[config.mk]
export PLATFORM = ihp-sg13g2
export DESIGN_NAME = alu_stream
export DESIGN_NICKNAME = d
export VERILOG_FILES = /design/src/rtl/alu_stream.sv
export SDC_FILE = /design/constraint.sdc
export NUM_CORES = 1
export LEC_CHECK = 0
export ABC_CLOCK_PERIOD_IN_PS = 5300
export BUFFER_PORTS_ARGS = -buffer_cell sg13g2_buf_2
export CORE_ASPECT_RATIO = 1.2
export CORE_MARGIN = 20
export CORE_UTILIZATION = 55
export DETAILED_ROUTE_END_ITERATION = 12
export PLACE_DENSITY = 0.75
export SYNTH_ARGS = -nofsm -noshare
export SYNTH_HDL_FRONTEND = slang
export SYNTH_SLANG_ARGS = --single-unit
[constraint.sdc]
create_clock -name i_clk -period 5.3 [get_ports i_clk]
set_clock_uncertainty 0.2 [all_clocks]
set_input_delay 0.53 -clock i_clk [delete_from_list [all_inputs] [get_ports i_clk]]
set_output_delay 0.53 -clock i_clk [all_outputs]
set_load 0.01 [all_outputs]
[src/rtl/alu_stream.sv]
// rtl/alu_stream.sv - WIDTH-bit ALU with a registered compute stage and a DEPTH-entry response FIFO.
// Optional feature macro: ALU_ERR_EN (adds o_resp_err, flags opcode 7).
module alu_stream #(
  parameter int WIDTH = 8,
  parameter int DEPTH = 4
) (
  input  logic               i_clk,
  input  logic               i_rst,
  input  logic               i_req_valid,
  output logic               o_req_ready,
  input  logic [2:0]         i_req_op,
  input  logic [WIDTH-1:0]   i_req_op1,
  input  logic [WIDTH-1:0]   i_req_op2,
  output logic               o_resp_valid,
  input  logic               i_resp_ready,
  output logic [2*WIDTH-1:0] o_resp_result
`ifdef ALU_ERR_EN
  ,
  output logic               o_resp_err
`endif
);

  localparam int RW = 2 * WIDTH;
  localparam int SW = $clog2(RW);
  localparam int PW = $clog2(DEPTH);
  localparam int CW = $clog2(DEPTH + 1);

  logic [RW-1:0] w_a;
  logic [RW-1:0] w_b;
  logic [RW-1:0] w_alu;
  logic          w_acc;
  logic          w_push;
  logic          w_pop;
  logic [CW-1:0] w_count_next;
  logic [CW:0]   w_occ_next;

  logic          r_req_ready;
  logic          r_s1_valid;
  logic [RW-1:0] r_s1_result;
  logic [RW-1:0] r_mem [DEPTH];
  logic [PW-1:0] r_wr_ptr;
  logic [PW-1:0] r_rd_ptr;
  logic [CW-1:0] r_count;

  function automatic logic [PW-1:0] f_inc(input logic [PW-1:0] p);
    return (p == PW'(DEPTH - 1)) ? '0 : p + PW'(1);
  endfunction

  always_comb begin
    w_a   = {{WIDTH{1'b0}}, i_req_op1};
    w_b   = {{WIDTH{1'b0}}, i_req_op2};
    w_alu = '0;
    case (i_req_op)
      3'd0:    w_alu = w_a + w_b;
      3'd1:    w_alu = w_a - w_b;
      3'd2:    w_alu = w_a & w_b;
      3'd3:    w_alu = w_a | w_b;
      3'd4:    w_alu = w_a ^ w_b;
      3'd5:    w_alu = w_a * w_b;
      3'd6:    w_alu = w_a << i_req_op2[SW-1:0];
      default: w_alu = '0;
    endcase
  end

  // S1 never stalls: ready already guarantees a FIFO slot for whatever sits in S1.
  assign w_acc        = i_req_valid & r_req_ready;
  assign w_push       = r_s1_valid;
  assign w_pop        = o_resp_valid & i_resp_ready;
  assign w_count_next = r_count + CW'(w_push) - CW'(w_pop);
  assign w_occ_next   = (CW+1)'(w_count_next) + (CW+1)'(w_acc);

  always_ff @(posedge i_clk or posedge i_rst) begin
    if (i_rst) begin
      r_req_ready <= 1'b0;
      r_s1_valid  <= 1'b0;
      r_s1_result <= '0;
      r_wr_ptr    <= '0;
      r_rd_ptr    <= '0;
      r_count     <= '0;
    end else begin
      r_req_ready <= w_occ_next < (CW+1)'(DEPTH);
      r_s1_valid  <= w_acc;
      if (w_acc) r_s1_result <= w_alu;
      if (w_push) r_wr_ptr <= f_inc(r_wr_ptr);
      if (w_pop) r_rd_ptr <= f_inc(r_rd_ptr);
      r_count     <= w_count_next;
    end
  end

  always_ff @(posedge i_clk) begin
    if (w_push) r_mem[r_wr_ptr] <= r_s1_result;
  end

  assign o_req_ready   = r_req_ready;
  assign o_resp_valid  = (r_count != '0);
  assign o_resp_result = o_resp_valid ? r_mem[r_rd_ptr] : '0;

`ifdef ALU_ERR_EN
  logic w_illegal;
  logic r_s1_err;
  logic r_err_mem [DEPTH];

  assign w_illegal = (i_req_op == 3'd7);

  always_ff @(posedge i_clk or posedge i_rst) begin
    if (i_rst) r_s1_err <= 1'b0;
    else if (w_acc) r_s1_err <= w_illegal;
  end

  always_ff @(posedge i_clk) begin
    if (w_push) r_err_mem[r_wr_ptr] <= r_s1_err;
  end

  assign o_resp_err = o_resp_valid ? r_err_mem[r_rd_ptr] : 1'b0;
`endif

endmodule

==> Word-level counts from Yosys, hierarchy flattened <==
Memory sizes are Yosys's and may differ from the RTL's.
Cells that the tools add are included.
W data, S select, Z words.
{ "classes": {"n_addsub": 7, "multipliers": 1, "div_mod_pow": 0, "order_cmp": 1, "eq_ne": 8, "shift": 1, "muxes": 6, "bitwise_logic": 5, "n_reduce_logical": 2} }
{ "op_table": {"columns": ["operator", "n"], "rows": [
  ["$pmux W16 S7", 1],
  ["$mul A8 B8 Y16", 1],
  ["$mux W16", 1],
  ["$shl A8 B4 Y16", 1],
  ["$add A8 B8 Y9", 1],
  ["$eq A3 B3 Y1 const B", 3],
  ["$sub A8 B8 Y9", 1],
  ["$and A8 B8 Y8", 1],
  ["$or A8 B8 Y8", 1],
  ["$xor A8 B8 Y8", 1],
  ["$eq A3 B2 Y1 const B", 2],
  ["$add A2 B1 Y2 const B", 2],
  ["$add A3 B1 Y4", 1],
  ["$eq A2 B2 Y1 const B", 2],
  ["$lt A4 B3 Y1 const B", 1],
  ["$mux W2", 2],
  ["$add A3 B1 Y3", 1],
  ["$eq A3 B1 Y1 const B", 1],
  ["$logic_not A3 Y1", 1],
  ["$reduce_bool A3 Y1", 1],
  ["$sub A3 B1 Y3", 1],
  ["$and A1 B1 Y1", 2],
  ["$mux W1", 2]
]} }
{ "word_totals": {"regBits": 25, "latch_bits": 0, "mem_bits_rw": 64, "romBits": 0, "out_inout_bits": 18, "wordCells": 38, "mem_count": 1} }
{ "memory_table": {"columns": ["name", "depth", "word_bits", "read_ports", "rd_ports_with_merged_regs", "wr", "line_no", "source"], "rows": [
  ["r_mem", 4, 16, 1, 0, 1, "40", "logic [RW-1:0] r_mem [DEPTH];"]
]} }

==> Longest topological paths before layout <==
Gate-level depths: netlist of run 1.
{ "depth": {"word_depth": 5, "mapped_depth": 19, "mapped_depth_nobuf": 14} }

==> Least setup slack after synthesis of run 1 <==
Ideal clock, no wire load.
{ "synth_timing": {"path_kind": "in2reg", "start": "input i_req_op1[0]", "end": "register r_s1_result[14]", "arrival_time_ps": 2608, "required_time_ps": 4972, "slack_ps": 2364, "stages": 14, "n_path_buf": 2, "cell_sequence": "buf_2 -> buf_1 -> a22oi_1 -> o21ai_1 -> xor2_1 -> mux2_1 -> mux2_1 -> o21ai_1 -> nand4_1 -> and3_1 -> a221oi_1 -> nor4_1 -> nor4_1 -> a22oi_1"} }
{ "synth_via": {"elab_chain_cells": 2} }
{ "synth_lines": {"columns": ["element", "line_no", "source"], "rows": [
  ["start: declaration", "12", "input logic [WIDTH-1:0] i_req_op1,"],
  ["$mul A8 B8 Y16, or another cell as far along", "59", "3'd5: w_alu = w_a * w_b;"],
  ["$pmux W16 S7 (*)", "53", "case (i_req_op)"],
  ["end signal: assignment", "83", "if (w_acc) r_s1_result <= w_alu;"],
  ["end: declaration", "39", "logic [RW-1:0] r_s1_result;"]
]} }
Every way passes the cells marked *; elsewhere a longest branch is shown, timed or not.
A chain may end at the register's enable or synchronous reset.

==> Final worst setup path of run 1 <==
{ "layout_timing": {"start": "input i_req_op1[2]", "end": "register r_s1_result[13]"} }
Same word-level chain as after synthesis.

==> results by stage, run 1 <==
Routing:
- The vias after detailed routing is 7401.
- The detailed router finished its first iteration with roughly 430 violations.
- The routed length on Metal2 is 14000 um.
- The total length of routed Metal4 wires is 1870 um.
- The via count normalized by instance count is 6.43.
- The average wire per standard cell is 23.2 um.
- For this block, the routed nets add up to 26700 um of wire.
- The routed design uses between 10000 and 15000 um of Metal3 wire.
- The total iterations of the first detailed-routing run is 5.
- After detailed routing, the number of remaining DRC violations is 0.
- The post-detailed-route count of antenna-violating nets is 0.

Cells and area:
- The number of antenna diodes in the final layout is 0.
- Relative to the synthesized area, the layout overhead comes to 10.3%.
- The number of standard cells in the layout, taps in and fillers out is ~1200.
- The share of final-layout standard cells stronger than drive strength 1 is approximately 5.3%.
- The utilization after layout is a little over three fifths.
- The post-layout net count is 1169.

Logic synthesis:
- A synthesized cell averages 13.8 um2.
- Counting flops and latches in the post-synthesis netlist gives 89.
- The area fraction in compound gates after synthesis is 17.9%.
- The basic-gate share of the synthesized area counting and, or, nand and nor cells is 23.0%.
- The share of the Yosys chip area taken by registers is a little under a third.
- Sorting the synthesized cells by area gives the leading types as sg13g2_dfrbpq_1 (31%), sg13g2_nand2_1 (7.9%), sg13g2_o21ai_1 (7.6%).
- The synthesized design spends more area on one cell type than any other, namely sg13g2_dfrbpq_1.
- Of the post-synthesis cell area, the part taken by muxes is between 10 and 15%.
- The area of the mapped netlist is 14200 um2.
- In the synthesized netlist the dominant register cell turns out to be sg13g2_dfrbpq_1.
- For this run, the number of Yosys warnings is 1.
- The number of unique standard cell types used by synthesis is 33.
- The share of Yosys cell area claimed by the top area cell type is 30.7%.
- Summing the areas of all xor and xnor instances in the mapped netlist gives 10.7% of the synthesized area.
- The synthesized instance count is 1030.
- By area, the combinational part of the netlist is dominated by simple AND/OR/NAND/NOR gates.
- The library cell with the highest instance count after synthesis is sg13g2_nand2_1.
- After synthesis, the most frequently instantiated cells are sg13g2_nand2_1 (154), sg13g2_o21ai_1 (119), sg13g2_dfrbpq_1 (89).

Worst setup path:
- For the worst setup path, the data required time is 5260 ps.
- The logic depth of the worst path, buffers included is 16.
- The buffers plus inverters on the worst setup path is 2.
- The path depth of the worst reg2reg path is 5.
- The launching instance or port of the critical path is i_req_op1[2].
- At the worst endpoint, the arrival time is 3130 ps.
- The reg-to-reg setup timing slack is about 3700 ps.
- For this run, the slowest stage of the critical path takes 340 ps.
- STA classifies the critical path endpoint as a flop.
- Traced cell by cell, the critical path runs through buf_2 > buf_1 > nand2_2 > xor2_1 > xnor2_1 > xor2_1 > xnor2_1 > xor2_1 > and2_1 > o21ai_1 > a221oi_1 > a221oi_1 > nor2_2 > xnor2_1 > nand2_1 > a22oi_1.
- The largest individual stage delay along the critical path comes from the cell sg13g2_xor2_1.
- The largest fanout of any net on the critical path is 8.
- The worst setup path is of the input pin to flop kind.
- The cell class contributing the biggest share of worst-path delay is XOR/XNOR gates.
- The endpoint identified for the worst register-to-register timing path is r_mem[0][1].
- In this run the worst setup path terminates at r_s1_result[13].
- The worst register-to-register path begins at r_s1_valid.
- The startpoint class of the critical path is an input pin.

Clock tree:
- The number of buffers added by the clock tree synthesis step is 17.
- TritonCTS built the clock tree.
- Once the clock tree was built, the resizer swapped 0 gates to a different size.
- CTS built an H-tree with a depth of 4.
- The post-CTS clock slew at the launch and capture registers of the worst setup and hold paths is about 30 ps.
- For the worst-skew pair, the clock arrives at the later sink with an insertion delay of 290 ps.
- The clock sink count is between 80 and 90.
- The maximum root-to-sink buffer count is 2.
- The buffers inserted during post-CTS setup optimization is 0.
- In this run the clock root is driven by a sg13g2_buf_8.
- The number of hold buffers added after cts is 0.

STA:
- For the finished layout, the period the worst path requires is 3170 ps.
- The sum of negative setup slack is 0 ps.
- In the post-route analysis, the smallest setup slack over all paths is 2130 ps.
- The achievable frequency is 316 MHz.
- The final max-slew violation count came to 0.
- The worst path uses approximately three fifths of the clock period.
- The max-fanout violation count came to 1.
- The relative max-transition margin is between 80% and 90%.
- The final count of negative-setup-slack endpoints is 0.
- Setup repair after global routing left no endpoint under its margin.
- The hold violation total from the final report is 0.
- The worst-margin pin slew is 456 ps.

Global route:
- The total global-route track usage is 8.92%.
- The total global routing overflow is 0.
- The number of global-route vias before repair came to ~7000.
- The first global-routing pass estimated 43200 um of wire.
- The number of antenna violations at the first check in global routing is 0.
- The largest net degree at the start of global routing is 17.

Power:
- The total power density per cell area is 205 nW/um2.
- VDD sags by at most 7.38 mV.
- Summed over all cells, the static leakage comes to about 0.66 uW.

Floorplan:
- The die height is between 200 and 250 um.
- The die outline width is 187 um.
- The starting density of the core is between 50% and 60%.
- The total core area is 24900 um2.
- The row count is 45.
- During I/O placement, the number of pins put on the boundary was 41.
- The die covers 40400 um2.
- The number of tap cells added at floorplan is 0.

Status:
- The checks that failed: fanout limit.
- The flow ran to the end, but the final reports show violations.

Place:
- Once placement completed, the tool counted placed cells totaling approximately 1100.
- The number of buffers inserted by port buffering is 40.
- Before CTS, the worst setup slack after placement is ~1900 ps.
- Summed over all nets, the half-perimeter wirelength after detailed placement is 21400 um.
- The congestion estimate from routability-driven global placement came to roughly 0.51.

Hold path:
- The kind of path behind the tightest hold check is flop to flop.

Job:
- The count of maximum capacitance violations is 0.
final cells by class:
type	instances	area, um2
repair buffers	114	900
clock buffers	17	749
tie cells	64	464
clock inverters	7	38.1
inverters	45	245
fillers	1342	9220
multi-input cells	815	8930
flip-flops and latches	89	4360
stage by stage:
step	cell area (um2)	total power [uW]	hold WS (ps)
floorplan	14700	2280	62.3
global placement	14900	2540	70.5
detailed placement	14900	2570	76.2
CTS	15700	3240	83.9
global route	15700	3400	99.8
finish	15700	3220	80.1
flip-flops by register name, summed over array words and instances (netlist names):
register	count
r_s1_valid	1
r_mem	64
o_req_ready	1
r_s1_result	16
r_rd_ptr	2
r_count	3
r_wr_ptr	2
kinds of logic after synthesis:
group,count (synthesis)
flops,89
compound gates,252
other cells,1
simple gates,388
mux,70
xor+xnor,105
buf+inv,125
routing by layer:
layer	global-route usage, %	share of wire (%)
Metal2	23.4	52
Metal3	13.1	40
Metal4	0.140	7.0
Metal5	0	0.053
placed cells by master (no fill, tap or decap), types with 3 or more instances in the layout:
cell / synthesis / layout
sg13g2_a21o_1: 14 / 14
sg13g2_a21oi_1: 56 / 56
sg13g2_a221oi_1: 28 / 28
sg13g2_a22oi_1: 35 / 35
sg13g2_and2_1: 38 / 38
sg13g2_and3_1: 4 / 4
sg13g2_and4_1: 3 / 3
sg13g2_buf_1: 67 / 74
sg13g2_buf_16: 1 / 16
sg13g2_buf_2: 9 / 40
sg13g2_dfrbpq_1: 89 / 89
sg13g2_inv_1: 45 / 52
sg13g2_mux2_1: 54 / 54
sg13g2_mux4_1: 16 / 16
sg13g2_nand2_1: 154 / 154
sg13g2_nand2b_1: 18 / 18
sg13g2_nand3_1: 20 / 20
sg13g2_nand3b_1: 9 / 9
sg13g2_nand4_1: 17 / 17
sg13g2_nor2_1: 64 / 64
sg13g2_nor2_2: 3 / 3
sg13g2_nor2b_1: 12 / 12
sg13g2_nor3_1: 20 / 20
sg13g2_nor4_1: 3 / 3
sg13g2_o21ai_1: 119 / 119
sg13g2_or2_1: 13 / 13
sg13g2_or3_1: 9 / 9
sg13g2_tiehi: 1 / 64
sg13g2_xnor2_1: 70 / 70
sg13g2_xor2_1: 35 / 35
report_power, final:
part	switching, uW	total [uW]	internal (uW)
Combinational	553	1130	575
Sequential	119	1430	1310
Clock	198	654	455
Total	871	3220	2340
worst register-to-register path, stage delays in order, from the launching register on:
cell and delay [ps]:
sg13g2_dfrbpq_1 200, sg13g2_buf_1 160, sg13g2_inv_1 150, sg13g2_nor3_1 240, sg13g2_buf_1 300, sg13g2_mux2_1 230
how the worst min path moves through the flow:
stage                       startpoint            to  cells past startpoint
after floorplan           r_mem[2][10]  r_mem[2][10]                      2
after global placement     r_mem[2][9]   r_mem[2][9]                      2
after detailed placement  r_mem[3][11]  r_mem[3][11]                      2
after CTS                 r_mem[3][11]  r_mem[3][11]                      2
after global routing       r_mem[3][1]   r_mem[3][1]                      2
final                     r_mem[3][11]  r_mem[3][11]                      2
(Power assumes the default switching activity.)
==> inputs of run 2 (changes only) <==
--- a/config.mk
+++ b/config.mk
@@ -5,13 +5,14 @@
 export SDC_FILE = /design/constraint.sdc
 export NUM_CORES = 1
 export LEC_CHECK = 0
-export ABC_CLOCK_PERIOD_IN_PS = 5300
+export ABC_AREA = 1
+export ABC_CLOCK_PERIOD_IN_PS = 3200
 export BUFFER_PORTS_ARGS = -buffer_cell sg13g2_buf_2
 export CORE_ASPECT_RATIO = 1.2
 export CORE_MARGIN = 20
 export CORE_UTILIZATION = 55
 export DETAILED_ROUTE_END_ITERATION = 12
-export PLACE_DENSITY = 0.75
+export PLACE_DENSITY = 0.76
 export SYNTH_ARGS = -nofsm -noshare
 export SYNTH_HDL_FRONTEND = slang
 export SYNTH_SLANG_ARGS = --single-unit
==> constraint.sdc (replaced) <==
create_clock -name i_clk -period 3.2 [get_ports i_clk]
set_clock_uncertainty 0.2 [all_clocks]
set_input_delay 0.32 -clock i_clk [delete_from_list [all_inputs] [get_ports i_clk]]
set_output_delay 0.32 -clock i_clk [all_outputs]
set_load 0.01 [all_outputs]
==> run 2 against run 1 <==
  * The flow still finishes with violations (fanout limit)
  * Area after synthesis fell by 4.7%
  * Combinational power grew 65%
  * Via count down 1.5%
  * Highest routed layer is now Metal4
==> results by stage, run 2 <==
Global route:
- In the global route stage, Metal2 resource usage came out at 24.8%.
- The largest net degree at the start of global routing is 17.
- Across every metal layer, demand over resource in global routing totals 9.00%.
- The global routing usage on Metal4 is 0.0809%.
- For this run the aggregate overflow at the end of global routing stands at 0.
- The most congested layer reported by global routing is Metal2.
- The number of antenna violations at the first check in global routing came to 0.
- The number of global-route vias before repair is 6848.
- For this run, global-route usage on Metal3 was measured as 12.5%.
- The wire length of the first global-routing pass is ~42000 um.

Power:
- The portion of total power attributed to combinational logic is 35.0%.
- The power after layout is 5320 uW.
- The net switching share of the total power is 30.4%.
- Summed over all cells, the static leakage comes to just over 0.6 uW.
- The analysis attributes to net switching a power of 1620 uW.
- Internal power comes to 3700 uW.
- Power spread over the standard cell area amounts to 357 nW/um2.
- The share of total power in sequential cells is 44.6%.
- The maximum resistive drop on vdd is between 15 and 20 mV.
- The share of total power dissipated in the clock network is 20.4%.

Logic synthesis:
- The cell accounting for the most synthesized area is sg13g2_dfrbpq_1.
- The library cell with the highest instance count after synthesis is sg13g2_nand2_1.
- The area of the mapped netlist is 13500 um2.
- After synthesis, the most frequently instantiated cells are sg13g2_nand2_1 (213), sg13g2_inv_1 (141), sg13g2_o21ai_1 (120).
- The commonest register cell after synthesis is sg13g2_dfrbpq_1.
- In this run the biggest area consumer among cell types represents between 30% and 40% of the synthesized area.
- After synthesis, the netlist uses 34 different library cells.
- The share of the Yosys chip area taken by registers is 32.2%.
- Sorting the synthesized cells by area gives the leading types as sg13g2_dfrbpq_1 (32%), sg13g2_nand2_1 (11%), sg13g2_o21ai_1 (8.0%).
- For this run, the number of Yosys warnings is 1.
- The flop and latch count out of synthesis is between 80 and 90.
- In this run the mean area of a mapped cell was 12.2 um2.
- In the synthesized netlist, the number of instances is 1114.

Status:
- The flow ran to the end, but the final reports show violations.
- The checks that failed: fanout limit.

Clock tree:
- The clock tree synthesis step divided the H-tree into 4 levels.
- The number of buffers added by the clock tree synthesis step is 17.
- The later pin in the worst-skew pair is clocked with a latency of 300 ps.
- The clock drives a little under 90 sinks.
- The tree is rooted in a sg13g2_buf_8.
- TritonCTS built the clock tree.
- The quantity of gates resized following cts is 0.
- The post-CTS clock slew at the launch and capture registers of the worst setup and hold paths is 30 ps.
- The maximum root-to-sink buffer count is 2.
- The buffers inserted during post-CTS setup optimization is 0.
- The number of hold buffers added after cts is 0.

Routing:
- The detailed router finished its first iteration with 461 violations.
- After detailed routing, the Metal3 layer carries slightly above 10000 um of wire.
- Dividing the detail-routed wire length by the instance count gives 20.8 um.
- The sum of routed wire length over all layers is between 20000 and 30000 um.
- The routed length on Metal2 is 14200 um.
- The count of nets left with antenna violations once routing finished came out at 0.
- Before antenna repair, the detailed router went through 4 iterations.
- The vias after detailed routing is around 7300.
- The via count normalized by instance count is 5.83.
- The total length of routed Metal4 wires is 1700 um.
- The DRC violation count after routing is 0.

Cells and area:
- Compared with the post-synthesis result, the final layout area differs by 9.92%.
- The number of antenna diodes in the final layout is 0.
- The largest registers in the layout are r_mem (64), r_s1_result (16), r_count (3).
- The filler cell count in the final layout is 1360.
- The utilization after layout is 62.6%.
- The post-route netlist has 8.64% of its cells at a drive strength greater than 1.
- The most common cell after layout, fill and taps aside is sg13g2_nand2_1.
- The register with the most flip-flops in the layout has 64 of them.
- The library cells used most frequently in the layout, excluding fill and tap cells, are sg13g2_nand2_1 (213), sg13g2_inv_1 (148), sg13g2_o21ai_1 (120), sg13g2_a21oi_1 (93), sg13g2_dfrbpq_1 (89).
- The register ranked first by flip-flop count is r_mem.
- The post-layout net count is 1268.

Place:
- The post-DP HPWL is 21400 um.
- Routability-driven placement finished with a final weighted congestion of 0.516.
- The number of buffers inserted by port buffering is 40.
- The worst slack after detailed placement is 198 ps.

Worst setup path:
- STA classifies the critical path startpoint as an input pin.
- The delay of the slowest critical-path stage is about 180 ps.
- The worst setup path is captured at a flop.
- By instance count, the cell type seen most on the critical path is sg13g2_nand2_2.
- The critical path goes through buf_2 > buf_1 > nand2_1 > xnor2_1 > xor2_1 > xnor2_1 > xnor2_1 > xor2_1 > xnor2_1 > xnor2_1 > nand2_2 > nand2_2 > nand2_2 > nand2_2 > nand2_2 > nand3_1 > nand3_1 > nand2_2 > nand2_2 > nand2_2 > nand2_2 > nand2_2 > nand3_1 > a21oi_2.
- The required arrival time at the worst endpoint is 3180 ps.
- By startpoint and endpoint, the worst setup path is classified as input pin to flop.
- The setup check on the worst reg-to-reg path leaves a slack of 1600 ps.
- In this run the worst path has a maximum fanout of 7.
- The slowest cell on the critical path is sg13g2_xor2_1.
- For the worst setup path, the data arrival time is 2690 ps.

Floorplan:
- The floorplan die area is about 40000 um2.
- The row count is 44.
- The die is 183 um wide.
- For this design the top-level I/O count stands at ~40.
- The initial utilization of the core area, before any placement, comes to 56.9%.
- The die is about 210 um tall.
- The number of tap cells added at floorplan is 0.
- The total core area is 23800 um2.

STA:
- The achievable frequency is 368 MHz.
- The sum of negative setup slack is 0 ps.
- The final critical-path share of the clock period is 84.8%.
- The worst-margin pin slew is 525 ps.
- The shortest period the worst path allows is around 2700 ps.
- The final max-slew violation count was 0.
- The worst pin sits at a relative slew slack of 79.1%.
- The final count of negative-setup-slack endpoints is 0.
- The max-fanout violation count came to 1.
- The hold violation total from the final report came to 0.
- Setup repair after global routing left no endpoint under its margin.
- The final worst slack is roughly 490 ps.

Hold path:
- The kind of path behind the tightest hold check is input pin to flop.

Job:
- The tool flagged a number of max-cap violations equal to 0.
==> run 2: cell count changes after synthesis, sizes merged, moves of 27 or more <==
cell and delta:
nand2b +28, and2 -27, nand3 +53, buf -32
mux2 -51, inv +99, a21oi +40, nand2 +99
==> run 2: worst paths after layout <==
check                                  endpoint  cells after the start    startpoint
worst max-delay path            r_s1_result[14]                     24  i_req_op2[3]
worst min-delay path                r_rd_ptr[0]                      3  i_resp_ready
worst max register to register      r_mem[0][4]                      7    r_s1_valid
worst min register to register      r_rd_ptr[1]                      1   r_rd_ptr[1]
max in group asynchronous        r_s1_result[5]                      4         i_rst
min in group asynchronous           r_wr_ptr[0]                      2         i_rst
==> run 2: final cells by class <==
type / instances / area (um2) / share of cell area (%)
tie: 64 / 464 / 3.12
clock buffer: 17 / 749 / 5.03
multi-input combinational: 832 / 7710 / 51.8
timing repair buffer: 97 / 778 / 5.23
sequential: 89 / 4360 / 29.3
inverter: 144 / 793 / 5.32
clock inverter: 7 / 38.1 / 0.256
==> run 2: kinds of logic after synthesis <==
kind of cell | synth area share, %
AOI/OAI and AO/OA | 17.5
xor gates and xnor gates | 8.14
buffers and inverters | 10.9
DFF | 32.2
muxes | 0.402
other | 0.0536
and+or+nand+nor | 30.9
==> run 2: power groups by stage <==
stage / clock [uW] / combinational [uW] / sequential, uW
after global placement: 0 / 1820 / 2370
after floorplan: 0 / 1380 / 2330
after CTS: 1100 / 1880 / 2380
after detailed placement: 0 / 1860 / 2390
after global routing: 1140 / 2100 / 2410
final: 1090 / 1860 / 2370
==> run 2: metal layers <==
layer   share of wire (%)  up-vias
Metal2                 54     3173
Metal4                6.6        0
Metal1                  -     3867
Metal5                  0        -
Metal3                 39      248
==> run 2: worst max-delay path: cells and delay by family <==
kind	cells	cell delay, ps
and+or+nand+nor	14	940
buffers and inverters	2	270
xor gates and xnor gates	7	1080
AOI/OAI and AO/OA	1	70
==> run 2: per-stage QoR <==
| step | cells | hold WS (ps) | cell area (um2) |
|---|---|---|---|
| floorplan | 1177 | 60.2 | 14000 |
| global placement | 1226 | 70.9 | 14100 |
| detailed placement | 1226 | 79.2 | 14100 |
| CTS | 1250 | 57.5 | 14900 |
| global route | 1250 | 63.1 | 14900 |
| finish | 1250 | 76.5 | 14900 |
==> inputs of run 3 (changes only) <==
==> config.mk (replaced) <==
export PLATFORM = ihp-sg13g2
export DESIGN_NAME = alu_stream
export DESIGN_NICKNAME = d
export VERILOG_FILES = /design/src/rtl/alu_stream.sv
export SDC_FILE = /design/constraint.sdc
export NUM_CORES = 1
export LEC_CHECK = 0
export ABC_AREA = 0
export ABC_CLOCK_PERIOD_IN_PS = 2500
export BUFFER_PORTS_ARGS = -buffer_cell sg13g2_buf_2
export CORE_ASPECT_RATIO = 1.2
export CORE_MARGIN = 20
export CORE_UTILIZATION = 55
export DETAILED_ROUTE_END_ITERATION = 12
export PLACE_DENSITY = 0.75
export SYNTH_ARGS = -nofsm -noshare
export SYNTH_HDL_FRONTEND = slang
export SYNTH_SLANG_ARGS = --single-unit
==> constraint.sdc (replaced) <==
create_clock -name i_clk -period 2.5 [get_ports i_clk]
set_clock_uncertainty 0.2 [all_clocks]
set_input_delay 0.25 -clock i_clk [delete_from_list [all_inputs] [get_ports i_clk]]
set_output_delay 0.25 -clock i_clk [all_outputs]
set_load 0.01 [all_outputs]
==> run 3 against run 2 <==
  * The flow still finishes with violations (fanout limit)
  * First-iteration DRC count rose by 28%
  * Clock power rose by 28%
  * Via count rose by 14%
  * Highest routed layer is now Metal5
==> results by stage, run 3 (synthesis results as in run 1) <==
Clock tree:
- The number of H-tree levels is 4.
- Clock tree synthesis inserted a total of 17 buffers.
- Buffers inserted to repair hold after CTS numbered 0.
- The tree is rooted in a sg13g2_buf_8.
- The TritonCTS clock tree is built.
- The post-CTS clock slew at the launch and capture registers of the worst setup and hold paths is approximately 30 ps.
- For the worst-skew pair, the clock arrives at the later sink with an insertion delay of 290 ps.
- The clock sink count is 89.
- The clock passes through at most 2 buffers.

STA:
- The final max-slew violation count came to 0.
- Setup violations remaining at the end of the flow were counted as 0.
- The worst path in the final design needs a cycle of 2410 ps, including I/O delays and setup.
- The max-fanout violation count is 1.
- The relative max-transition margin is around 80%.
- Final hold analysis gives a worst-case slack of 50.1 ps.
- The hold violation total from the final report came to 0.
- At the pin with the least slew margin, the transition time is roughly 530 ps.
- The final critical-path share of the clock period is between 90% and 100%.
- The achievable frequency is 415 MHz.

Routing:
- The routed wire length on Metal3 is 11400 um.
- Once detail routing completed, the nets flagged for antenna violations numbered 0.
- The via count normalized by instance count is 5.97.
- Wires add up to 29700 um.
- In the detailed route, the total length drawn on Metal4 is roughly 2100 um.
- Dividing the detail-routed wire length by the instance count gives 21.3 um.
- For this run, design rule violations remaining after detail routing come to 0.
- The total iterations of the first detailed-routing run is 5.
- In the final routing, the length of wire on Metal2 measures 16200 um.
- The first routing iteration left 588 violations.
- The routed layout has roughly 8300 vias.

Worst setup path:
- The required arrival time at the worst endpoint is 2470 ps.
- The worst setup path is launched from an input pin.
- The capturing element type of the critical path is a flop.
- Of all nets on the critical path, the largest fanout is 7.
- The arrival time of the worst setup path is 2380 ps.
- The worst setup path category is input pin to flop.
- The startpoint of the most critical register-to-register path is r_s1_valid.
- The launching instance or port of the critical path is i_req_op2[4].

Floorplan:
- After floorplanning, the core was divided into 45 placement rows.
- For this floorplan the total number of well-tap instances is 0.
- In this run the count of I/O pins placed on the die edge is 41.
- The die is about 220 um tall.
- The floorplan step set the die width to 187 um.
- The total core area is 24900 um2.
- The floorplan step defined a die boundary enclosing 40400 um2.
- For this configuration, the core starts out at a cell density of 57.1%.

Cells and area:
- The repair_antennas step left the layout with diodes totalling 0.
- Leaving out fill and tap cells, the most frequent cell in the layout is sg13g2_buf_1.
- The post-layout net count is 1410.
- The library cells used most frequently in the layout, excluding fill and tap cells, are sg13g2_buf_1 (269), sg13g2_nand2_1 (144), sg13g2_o21ai_1 (119), sg13g2_dfrbpq_1 (89), sg13g2_xnor2_1 (70).
- The post-route netlist has a little under a tenth of its cells at a drive strength greater than 1.
- Once layout is complete, the utilization of the core stands at 71.9%.
- The area overhead of the layout relative to synthesis is 25.9%.
- In the final layout, the registers with the most flip-flops are r_mem (64), r_s1_result (16), r_count (3).
- The register ranked first by flip-flop count is r_mem.
- The register with the most flip-flops in the layout has 64 of them.

Place:
- The weighted congestion reported at the end of routability-driven placement is about 0.5.
- Port buffering added 40 buffers.
- The wire-length estimate of the detail-placed layout is 23600 um.

Power:
- The maximum resistive drop on vdd is 19.6 mV.
- The total power density per cell area is 400 nW/um2.
- The power after layout is 7150 uW.
- For this design the static power due to leakage is approximately 0.55 uW.

Global route:
- The wire length of the first global-routing pass is between 40000 and 50000 um.
- The number of antenna violations at the first check in global routing was 0.
- The largest net degree at the start of global routing is 17.
- The total global-route track usage is under 10%.
- The number of global-route vias before repair is 7829.
- For this run the aggregate overflow at the end of global routing stands at 0.

Status:
- The checks that failed: fanout limit.
- The run finished, with violations left.

Job:
- The count of maximum capacitance violations is 0.

Hold path:
- In this run the most critical hold path is launched from i_req_valid.
- The kind of path behind the tightest hold check is input pin to flop.
[run 3: changes by cell type in the layout (fill, tap and decap cells not counted), sizes merged, moves of 28 or more]
cell / previous run / this run
nand2: 254 / 155
nand2b: 46 / 18
a21oi: 96 / 56
nand3: 73 / 20
mux2: 3 / 54
buf: 114 / 372
inv: 151 / 52
[run 3: what timing repair did]
| item | in CTS | in global routing |
|---|---|---|
| hold endpoints to repair | 0 | 0 |
| setup buffers | 0 | 35 |
| endpoints found under the setup margin | 0 | 8 |
| resized for setup | 0 | 61 |
[run 3: through the flow]
stage | worst slack (ps) | TNS (ps) | std cells | cell area, um2
finish | 90.5 | 0 | 1392 | 17900
global placement | -194 | -1100 | 1335 | 16500
detailed placement | -244 | -1580 | 1335 | 16500
global route | -51.6 | -154 | 1392 | 17900
floorplan | -82.6 | -367 | 1093 | 14700
CTS | 73.2 | 0 | 1359 | 17300
[run 3: cell type report]
cell class | instances | area, um2
inverter | 45 | 247
clock buffer | 17 | 749
tie | 64 | 464
timing repair buffer | 355 | 3000
sequential | 89 | 4360
multi-input combinational | 815 | 9040
fill | 1214 | 7000
clock inverter | 7 | 38.1
[run 3: path summary, 6_finish.rpt]
kind	depth (start not counted)	endpoint	slack [ps]
worst max-delay path	18	r_s1_result[11]	90
worst min-delay path	3	r_s1_valid	50
worst max register to register	5	r_mem[1][1]	790
worst min register to register	2	r_mem[3][10]	80
max in group asynchronous	4	r_s1_result[15]	1490
min in group asynchronous	2	o_req_ready	60
[run 3: where the power goes]
group	total (uW)	internal, uW	switching [uW]
Combinational	2710	1430	1290
Clock	1390	965	427
Sequential	3050	2790	262
Total	7150	5180	1980
[run 3: worst max-delay path: stages]
cell and delay, ps:
sg13g2_buf_8 70, sg13g2_buf_8 70, sg13g2_a22oi_1 70, sg13g2_o21ai_1 200, sg13g2_buf_1 120, sg13g2_nand2b_1 80
sg13g2_o21ai_1 60, sg13g2_a221oi_1 190, sg13g2_xor2_1 180, sg13g2_and2_1 120, sg13g2_o21ai_1 100, sg13g2_a221oi_1 240
sg13g2_buf_2 140, sg13g2_o21ai_1 90, sg13g2_a21oi_1 110, sg13g2_and3_1 140, sg13g2_o21ai_1 60, sg13g2_a22oi_1 80
[run 3: routing by layer]
metal	vias up	share of wire [%]	track usage, %
Metal1	4307	-	-
Metal4	2	6.9	0.194
Metal5	-	0.030	0
Metal2	3717	55	25.3
Metal3	286	38	13.7
